### config.mk
export PLATFORM = ihp-sg13g2
export DESIGN_NAME = piso_serializer
export DESIGN_NICKNAME = d
export VERILOG_FILES = /design/src/rtl/piso_serializer.sv
export SDC_FILE = /design/constraint.sdc
export NUM_CORES = 1
export LEC_CHECK = 0
export ABC_AREA = 1
export BUFFER_PORTS_ARGS = -buffer_cell sg13g2_buf_2
export CORE_MARGIN = 17
export CORE_UTILIZATION = 45
export DETAILED_ROUTE_END_ITERATION = 8
export PLACE_DENSITY = 0.68
export SETUP_SLACK_MARGIN = 0.02
export SYNTH_ARGS = -nofsm -noshare
export SYNTH_HDL_FRONTEND = slang
export SYNTH_SLANG_ARGS = --single-unit
export TNS_END_PERCENT = 1
### constraint.sdc
create_clock -name clk -period 1.8 [get_ports clk]
set_input_delay 0.54 -clock clk [delete_from_list [all_inputs] [get_ports clk]]
set_output_delay 0.54 -clock clk [all_outputs]
set_load 0.05 [all_outputs]
### src/rtl/piso_serializer.sv
// Parallel-in/serial-out serializer with shift-enable pacing, seamless back-to-back
// reload and busy/done/overrun status flags.
module piso_serializer #(
  parameter int WIDTH     = 16,
  parameter bit LSB_FIRST = 1'b0
) (
  input  logic             clk,
  input  logic             rst,
  input  logic             start,
  input  logic [WIDTH-1:0] din,
  input  logic             en,
  output logic             dout,
  output logic             dout_valid,
  output logic             busy,
  output logic             done,
  output logic             overrun
);

  localparam int CW = $clog2(WIDTH);
  localparam logic [CW-1:0] LAST = CW'(WIDTH - 1);

  typedef enum logic {IDLE, SHIFT} state_t;

  state_t           state, state_nxt;
  logic [WIDTH-1:0] sreg, sreg_nxt;
  logic [CW-1:0]    cnt, cnt_nxt;
  logic             done_nxt, overrun_nxt;

  function automatic logic out_bit(input logic [WIDTH-1:0] w);
    return LSB_FIRST ? w[0] : w[WIDTH-1];
  endfunction

  function automatic logic [WIDTH-1:0] shift_word(input logic [WIDTH-1:0] w);
    return LSB_FIRST ? (w >> 1) : (w << 1);
  endfunction

  always_comb begin
    state_nxt   = state;
    sreg_nxt    = sreg;
    cnt_nxt     = cnt;
    done_nxt    = 1'b0;
    overrun_nxt = 1'b0;
    case (state)
      IDLE: begin
        if (start) begin
          state_nxt = SHIFT;
          sreg_nxt  = din;
          cnt_nxt   = '0;
        end
      end
      SHIFT: begin
        if (en && cnt == LAST) begin
          // Last bit consumed: a simultaneous start reloads with no gap bit.
          done_nxt = 1'b1;
          if (start) begin
            sreg_nxt = din;
            cnt_nxt  = '0;
          end else begin
            state_nxt = IDLE;
            sreg_nxt  = '0;
            cnt_nxt   = '0;
          end
        end else begin
          if (en) begin
            sreg_nxt = shift_word(sreg);
            cnt_nxt  = cnt + 1'b1;
          end
          overrun_nxt = start;
        end
      end
      default: state_nxt = IDLE;
    endcase
  end

  // Output flops are loaded from next-state values so dout/busy track state with no extra latency.
  always_ff @(posedge clk) begin
    if (rst) begin
      state      <= IDLE;
      sreg       <= '0;
      cnt        <= '0;
      dout       <= 1'b0;
      dout_valid <= 1'b0;
      busy       <= 1'b0;
      done       <= 1'b0;
      overrun    <= 1'b0;
    end else begin
      state      <= state_nxt;
      sreg       <= sreg_nxt;
      cnt        <= cnt_nxt;
      dout       <= (state_nxt == SHIFT) ? out_bit(sreg_nxt) : 1'b0;
      dout_valid <= (state_nxt == SHIFT);
      busy       <= (state_nxt == SHIFT);
      done       <= done_nxt;
      overrun    <= overrun_nxt;
    end
  end

endmodule

==> results.yml, run 1 <==
floorplan:
  dieHeight_um: 103
  io_pins: 25
  die_width_um: 103
  start_util: 0.491
  num_rows: 17
  taps: 0
  die_area_sq_um: 10700
  coreArea_sq_um: 4410
worst_setup_path:
  crit_cells: 1
  r2r-start: "cnt[1]"
  critPathSlowestCell: "dfrbpq_1"
  crit_path_start_kind: "register"
  worstPathArrival_ps: 620
  cp.required_ps: 1260
  end_kind: "output port"
  crit_type: "register to output port"
  crit_buf_inv: 1
  r2r_cells: 7
  cp-startpoint: "state"
  path_delay_family: "flip-flops"
  critical_path.cell_chain: "buf_2"
  r2r_end: "sreg[1]"
  cp-endpoint: "busy"
  cp_max_fo: 5
  reg2reg_slack_ps: 740
  max_stage_delay_ps: 240
grt:
  gr-usage-all-layers: 0.0546
  grt_pass1_wl_um: 6400
  grt_pass1_vias: 1098
  antenna_found_initial: 0
  grt_overflow: 0
  grt_max_degree: 9
sta:
  finalSetupTns_ps: 0
  drv_slew: 0
  setup_viol: 0
  tightestPinTransition_ps: 176
  timing.slew.headroom: 0.930
  rsz0062_at_grt: "false"
  drv_fanout: 0
  fmax_mhz: 865
  timing.hold.ws_ps: 326
  hold_viol: 0
  fin_crit_ps: 1160
  fin_crit_sh: 0.642
  skew_ps: 3.17
synthesis:
  synth-xor-area-share: 0
  synth.most_common_cell: "a21oi_1"
  synth_common_cells: "32 x a21oi_1, 24 x dfrbpq_1, 16 x nand3_1, 16 x o21ai_1, 7 x nand2_2"
  ys_types: 19
  ys_warn_count: 1
  synth_comb_area_leader: "compound AO/OA/AOI/OAI gates"
  synthMuxAreaShare: 0
  synth-seq-area-share: 0.543
  synth_top_area_cell: "dfrbpq_1"
  synth_compound_area_frac: 0.201
  ys.flop_type: "dfrbpq_1"
  synth_cells: 129
  ys_top_cells_by_area: "dfrbpq_1 54%, a21oi_1 13%, nand3_1 6.7%"
  mappedNetlistArea_sq_um: 2160
  synth.avg_cell_area_sq_um: 16.8
  synth-seq-cells: 24
  synth_simple_gate_area_frac: 0.180
  synth_top_area_share: 0.543
power_and_ir_drop:
  peakVddDrop_mv: 3.43
  clkPwrFrac: 0.154
  comb_power_share: 0.101
  leakagePower_nw: 124
  seqPwrFrac: 0.745
  swShare: 0.177
  net-switching-power_mw: 0.183
  p_per_area_nw_per_um2: 405
  p_int_mw: 0.850
layout:
  drive_above_1_share: 0.230
  area_growth_pct: 17.8
  n_antenna_cell: 0
  n_fill_cell: 257
  nNetsFinal: 205
route:
  vias: 995
  antenna_left: 0
  wl_per_cell_um: 20.8
  viasPerCell: 5.44
  drt-total-wl_um: 3810
  first_pass_iters: 4
  drt_iter0_drc: 31
  remaining_drc_errors: 0
status:
  status: "completed"
clock_tree:
  cts_root_buffer: "buf_2"
  clk_latency_ps: 200
  clkTransAtPathRegs_ps: 70
  htreeDepth: 2
  cts.repair.resized: 0
  numCtsBuffers: 5
  clk_path_buf_depth: 2
  cts_sinks: 24
  cts_hold_buf: 0
  cts_setup_buffers: 0
  cts_tree: "done"
placement:
  dp_hpwl_um: 3050
  numPortBuffers: 24
  gp_congestion: 0.458
min_path:
  min_from: "sreg[0]"
  hp-class: "register to register"
run:
  drv_cap: 0
==> tightest hold or removal path, cell delays in order, from the launching register on <==
cell      delay (ps)
dfrbpq_1         200
nand2_1           40
a21oi_1           60
==> placed cells by master, fill, tap and decap left out <==
cell      count
nand2_2       7
inv_1         5
dfrbpq_1     24
nand2b_2      1
buf_1        10
nor2b_2       1
tiehi        24
nand2_1       5
buf_2        29
o21ai_1      16
inv_4         1
nand3_1      16
a21oi_1      32
nor3_1        3
nor2_2        3
nor2_1        5
nor2b_1       1
==> state kept, by name, summed over array words and instances, names as in the netlist <==
name,cells
overrun,1
cnt,4
dout,1
sreg,16
state,1
done,1
==> kinds of logic after synthesis <==
group | Yosys count
simple gates | 42
other cells | 1
compound gates | 48
flops | 24
buf+inv | 14
==> cell type report <==
cell class / instances / area, sq um / area share
clock buffers: 5 / 45.4 / 0.0178
inverters: 6 / 38.1 / 0.0149
multi-input cells: 90 / 826 / 0.324
flip-flops and latches: 24 / 1180 / 0.461
tie cells: 24 / 174 / 0.0683
repair buffers: 34 / 290 / 0.114
==> per-stage QoR <==
step / total power [mW] / instance area [sq um] / util / cells / setup slack, ps
2_1_floorplan: 0.856 / 2330 / - / 152 / 651
3_3_place_gp: 0.884 / 2500 / 0.568 / 178 / 485
3_5_place_dp: 0.886 / 2500 / 0.568 / 178 / 453
4_1_cts: 1.04 / 2550 / 0.578 / 183 / 632
5_1_grt: 1.08 / 2550 / 0.578 / 183 / 579
6_report: 1.03 / 2550 / 0.578 / 183 / 644
==> worst min path at each step <==
stage	end	cells after the start
floorplan	sreg[0]	2
global placement	sreg[0]	2
detailed placement	sreg[0]	2
CTS	sreg[0]	2
global route	sreg[0]	2
finish	sreg[0]	2
==> power groups by stage <==
stage	Combinational (mW)	Sequential, mW	Clock [mW]
2_1_floorplan	0.0718	0.784	0
3_3_place_gp	0.102	0.782	0
3_5_place_dp	0.104	0.783	0
4_1_cts	0.104	0.769	0.167
5_1_grt	0.119	0.768	0.191
6_report	0.104	0.770	0.159
==> per-layer routing <==
metal	vias to the layer above	track usage	routed length (um)
Metal5	-	0	0
Metal2	427	0.142	2100
Metal4	0	0	63
Metal3	19	0.0839	1650
Metal1	549	-	-
(Power assumes the default switching activity.)
==> inputs of run 2 (changes only) <==
==> constraint.sdc (replaced) <==
create_clock -name clk -period 1.1 [get_ports clk]
set_input_delay 0.33 -clock clk [delete_from_list [all_inputs] [get_ports clk]]
set_output_delay 0.33 -clock clk [all_outputs]
set_load 0.05 [all_outputs]
==> run 2 against run 1 <==
- clock power is 64% higher
- sequential power rose by 64%
- count of clock-buffer cells in the layout is the same
- highest routed layer unchanged
- total power rose by 65%
- hold slack worse by 39 ps
- largest power group unchanged
- largest cell class unchanged
==> results.yml, run 2 (same netlist as run 1, synthesis figures left out) <==
status:
  status: "completed"
layout:
  reg.largest.list: "sreg (16), cnt (4)"
  n_fill_cell: 255
  drive_above_1_share: 0.258
  multiInputGateArea_sq_um: 826
  regMostFlops: "sreg"
  final_common_cell: "a21oi_1"
  area_growth_pct: 22.0
  largest_reg_flops: 16
  n_antenna_cell: 0
  layout_common_cells: "32 x a21oi_1, 31 x buf_2, 24 x dfrbpq_1, 24 x tiehi"
  nNetsFinal: 208
  seqCellArea_sq_um: 1180
  fin_area_sq_um: 2640
power_and_ir_drop:
  p_int_mw: 1.41
  p_per_area_nw_per_um2: 647
  peakVddDrop_mv: 4.05
  seqPwrFrac: 0.736
  swShare: 0.176
  p_total_mw: 1.71
  net-switching-power_mw: 0.300
  comb_power_share: 0.112
  clkPwrFrac: 0.152
  leakagePower_nw: 120
route:
  drt-metal2-wl_um: 2090
  first_pass_iters: 3
  drt-total-wl_um: 3690
  dr_wl_metal3_um: 1560
  viasPerCell: 5.26
  vias: 978
  wl_per_cell_um: 19.9
  wl_metal4_um: 42
  antenna_left: 0
  drt_iter0_drc: 53
  remaining_drc_errors: 0
sta:
  skew_ps: 5.95
  rsz0062_at_grt: "false"
  drv_fanout: 0
  timing.slew.headroom: 0.935
  fin_crit_ps: 949
  fin_crit_sh: 0.863
  tightestPinTransition_ps: 162
  hold_viol: 0
  fmax_mhz: 1050
  setup_viol: 0
  finalSetupTns_ps: 0
  timing.hold.ws_ps: 287
  drv_slew: 0
grt:
  grt_pass1_wl_um: 6460
  grt_max_degree: 9
  grt_pass1_vias: 1084
  grt_overflow: 0
  antenna_found_initial: 0
  gr-usage-all-layers: 0.0537
clock_tree:
  cts_tree: "done"
  clk_path_buf_depth: 2
  htreeDepth: 2
  cts.repair.resized: 0
  clk_latency_ps: 190
  cts_setup_buffers: 0
  numCtsBuffers: 5
  cts_sinks: 24
  cts_root_buffer: "buf_2"
  clkTransAtPathRegs_ps: 70
  cts_hold_buf: 0
placement:
  dpl-instance-area_sq_um: 2590
  gp_congestion: 0.461
  numPortBuffers: 24
  dp_hpwl_um: 2980
worst_setup_path:
  end_kind: "output port"
  crit_buf_inv: 1
  worstPathArrival_ps: 620
  max_stage_delay_ps: 250
  crit_path_start_kind: "register"
  r2r_end: "sreg[3]"
  r2r-start: "state"
  r2r_cells: 5
  reg2reg_slack_ps: 160
  critPathSlowestCell: "dfrbpq_1"
  crit_type: "register to output port"
  critical_path.cell_chain: "buf_2"
  path_delay_family: "flip-flops"
  cp-startpoint: "state"
  cp_max_fo: 5
  cp.required_ps: 770
floorplan:
  start_util: 0.491
  die_width_um: 103
  io_pins: 25
  taps: 0
  dieHeight_um: 103
  coreArea_sq_um: 4410
  die_area_sq_um: 10700
  num_rows: 17
min_path:
  min_from: "rst"
  whs_endpoint: "sreg[15]"
  hp-class: "primary input to register"
  whs_path_depth: 2
run:
  drv_cap: 0
-- run 2: cell types whose count changed in the layout (fill, tap and decap cells not counted) --
cell	delta
buf_2	+2
buf_1	-3
buf_8	+4
-- run 2: worst max path at each step --
stage,endpoint,slack [ps],depth (start not counted)
finish,dout_valid,150,1
global route,sreg[6],40,7
CTS,dout_valid,140,1
detailed placement,sreg[6],70,6
global placement,sreg[8],70,6
floorplan,sreg[6],90,5
-- run 2: per-stage QoR --
stage,std cells,util,setup slack [ps]
3_3_place_gp,181,0.588,65.6
4_1_cts,186,0.599,137
5_1_grt,186,0.599,36.1
6_report,186,0.599,151
3_5_place_dp,181,0.588,69.3
2_1_floorplan,152,-,87.4
-- run 2: power by group through the flow --
stage / combinational (mW) / clock, mW / sequential, mW
3_3_place_gp: 0.188 / 0 / 1.28
5_1_grt: 0.215 / 0.299 / 1.26
3_5_place_dp: 0.190 / 0 / 1.28
6_report: 0.191 / 0.260 / 1.26
2_1_floorplan: 0.118 / 0 / 1.28
4_1_cts: 0.190 / 0.269 / 1.26
-- run 2: layer usage --
layer | vias to the layer above | global-route usage | part of all wire
Metal5 | - | 0 | 0
Metal4 | 0 | 0 | 0.011
Metal3 | 11 | 0.0812 | 0.42
Metal2 | 413 | 0.142 | 0.57
Metal1 | 554 | - | -
-- run 2: layout make-up --
type                            count  area share
Clock buffer                        5      0.0172
Inverter                            6      0.0144
Multi-Input combinational cell     90       0.313
Sequential cell                    24       0.445
Tie cell                           24      0.0660
Timing Repair Buffer               37       0.144
==> inputs of run 3 (changes only) <==
--- a/config.mk
+++ b/config.mk
@@ -5,13 +5,13 @@
 export SDC_FILE = /design/constraint.sdc
 export NUM_CORES = 1
 export LEC_CHECK = 0
-export ABC_AREA = 1
 export BUFFER_PORTS_ARGS = -buffer_cell sg13g2_buf_2
 export CORE_MARGIN = 17
 export CORE_UTILIZATION = 45
 export DETAILED_ROUTE_END_ITERATION = 8
-export PLACE_DENSITY = 0.68
+export PLACE_DENSITY = 0.66
 export SETUP_SLACK_MARGIN = 0.02
+export SLEW_MARGIN = 25
 export SYNTH_ARGS = -nofsm -noshare
 export SYNTH_HDL_FRONTEND = slang
 export SYNTH_SLANG_ARGS = --single-unit
==> run 3 against run 2 <==
- final area grew 18%
- first-iteration DRC count grew 55%
- utilization shrank 2.5 points
- register-to-register slack lost 60 ps
- non-clock buffer count grew 13
- flip-flop and latch count is the same
- critical endpoint is now sreg[10]
==> results.yml, run 3 <==
floorplan:
  dieHeight_um: 110
  start_util: 0.481
  num_rows: 19
  taps: 0
  coreArea_sq_um: 5450
  io_pins: 25
  die_width_um: 110
  die_area_sq_um: 12200
sta:
  fmax_mhz: 995
  drv_slew: 0
  finalSetupTns_ps: 0
  fin_crit_sh: 0.913
  skew_ps: 5.55
  drv_fanout: 0
  tightestPinTransition_ps: 205
  fin_crit_ps: 1000
  rsz0062_at_grt: "true"
  timing.hold.ws_ps: 319
  timing.slew.headroom: 0.918
  hold_viol: 0
  setup_viol: 0
worst_setup_path:
  r2r_cells: 6
  critPathSlowestCell: "dfrbpq_2"
  r2r-start: "cnt[2]"
  cp.required_ps: 1160
  max_stage_delay_ps: 210
  cp_max_fo: 8
  worstPathArrival_ps: 1060
  cp-startpoint: "cnt[2]"
  path_delay_family: "simple AND/OR/NAND/NOR gates"
  critical_path.cell_chain: "and4_1 > buf_8 > buf_1 > nand3_1 > and3_1 > nor4_2"
  end_kind: "register"
  crit_type: "register to register"
  crit_cells: 6
  crit_buf_inv: 2
  crit_path_start_kind: "register"
clock_tree:
  cts_setup_buffers: 0
  clkTransAtPathRegs_ps: 50
  cts_tree: "done"
  clk_latency_ps: 200
  numCtsBuffers: 5
  clk_path_buf_depth: 2
  cts_sinks: 24
  cts_hold_buf: 0
  cts_root_buffer: "buf_4"
  htreeDepth: 2
  cts.repair.resized: 0
min_path:
  whs_path_depth: 2
  hp-class: "primary input to register"
  min_from: "rst"
route:
  drt-total-wl_um: 4780
  vias: 1298
  remaining_drc_errors: 0
  antenna_left: 0
  wl_per_cell_um: 21.0
  drt_iter0_drc: 82
  viasPerCell: 5.72
  first_pass_iters: 4
grt:
  grt_overflow: 0
  antenna_found_initial: 0
  grt_pass1_vias: 1307
  grt_pass1_wl_um: 7870
  gr-usage-all-layers: 0.0580
  grt_max_degree: 9
synthesis:
  ys_warn_count: 1
  synth_top_area_cell: "dfrbpq_1"
  mappedNetlistArea_sq_um: 2620
  synth-seq-cells: 24
  synth-seq-area-share: 0.448
  ys_types: 28
  ys.flop_type: "dfrbpq_1"
  synth.most_common_cell: "nor2_1"
  ys_top_cells_by_area: "dfrbpq_1 45%, nor2_1 9.1%, and3_1 7.3%"
  synth_common_cells: "33 x nor2_1, 24 x dfrbpq_1, 17 x nand2_1"
  synth.avg_cell_area_sq_um: 16.2
  synth_top_area_share: 0.448
  synth_cells: 162
power_and_ir_drop:
  peakVddDrop_mv: 4.59
  p_per_area_nw_per_um2: 590
  leakagePower_nw: 157
  p_total_mw: 1.85
layout:
  seqCellArea_sq_um: 1180
  final_util: 0.574
  n_fill_cell: 311
  multiInputGateArea_sq_um: 1220
  reg.largest.list: "sreg (16), cnt (4)"
  n_antenna_cell: 0
  layout_common_cells: "33 x nor2_1, 28 x buf_2, 24 x tiehi"
  nNetsFinal: 249
  final_common_cell: "nor2_1"
  largest_reg_flops: 16
  drive_above_1_share: 0.220
  regMostFlops: "sreg"
  area_growth_pct: 19.2
run:
  drv_cap: 0
placement:
  gp_congestion: 0.459
  dp_hpwl_um: 3810
  numPortBuffers: 24
status:
  status: "completed"
-- run 3: kinds of logic (layout without fill, tap and decap cells) --
family	count (synthesis)	count (layout)	synth area share
AOI/OAI and AO/OA	5	5	0.0187
other	1	24	0.00277
xor gates and xnor gates	2	2	0.0111
buffers and inverters	15	57	0.0817
and+or+nand+nor	113	113	0.423
muxes	2	2	0.0145
DFF	24	24	0.448
-- run 3: final cells by class --
class                      count  share of cell area
inverter                       2             0.00348
timing repair buffer          50               0.147
multi-input combinational    122               0.392
clock buffer                   5              0.0232
tie                           24              0.0557
sequential                    24               0.378
-- run 3: routing by layer --
layer	wire, um	global-route usage	part of all wire
Metal4	115	0	0.024
Metal2	2620	0.151	0.55
Metal5	0	0	0
Metal3	2050	0.0893	0.43
-- run 3: final timing paths --
kind,endpoint,slack (ps)
max,sreg[10],100
max reg2reg,sreg[10],100
min reg2reg,sreg[3],330
min,sreg[0],320
-- run 3: metrics by stage --
stage / area (sq um) / setup WS (ps) / instances
finish: 3130 / 95.4 / 227
global route: 3130 / 17.0 / 227
CTS: 3110 / 26.4 / 227
detailed placement: 3030 / 30.9 / 222
global placement: 3030 / 52.3 / 222
floorplan: 2790 / 40.7 / 185
-- run 3: where the power goes --
group          switching, mW  internal, mW  total [mW]
Combinational          0.125        0.0987       0.224
Clock                  0.185         0.168       0.353
Sequential            0.0212          1.25        1.27
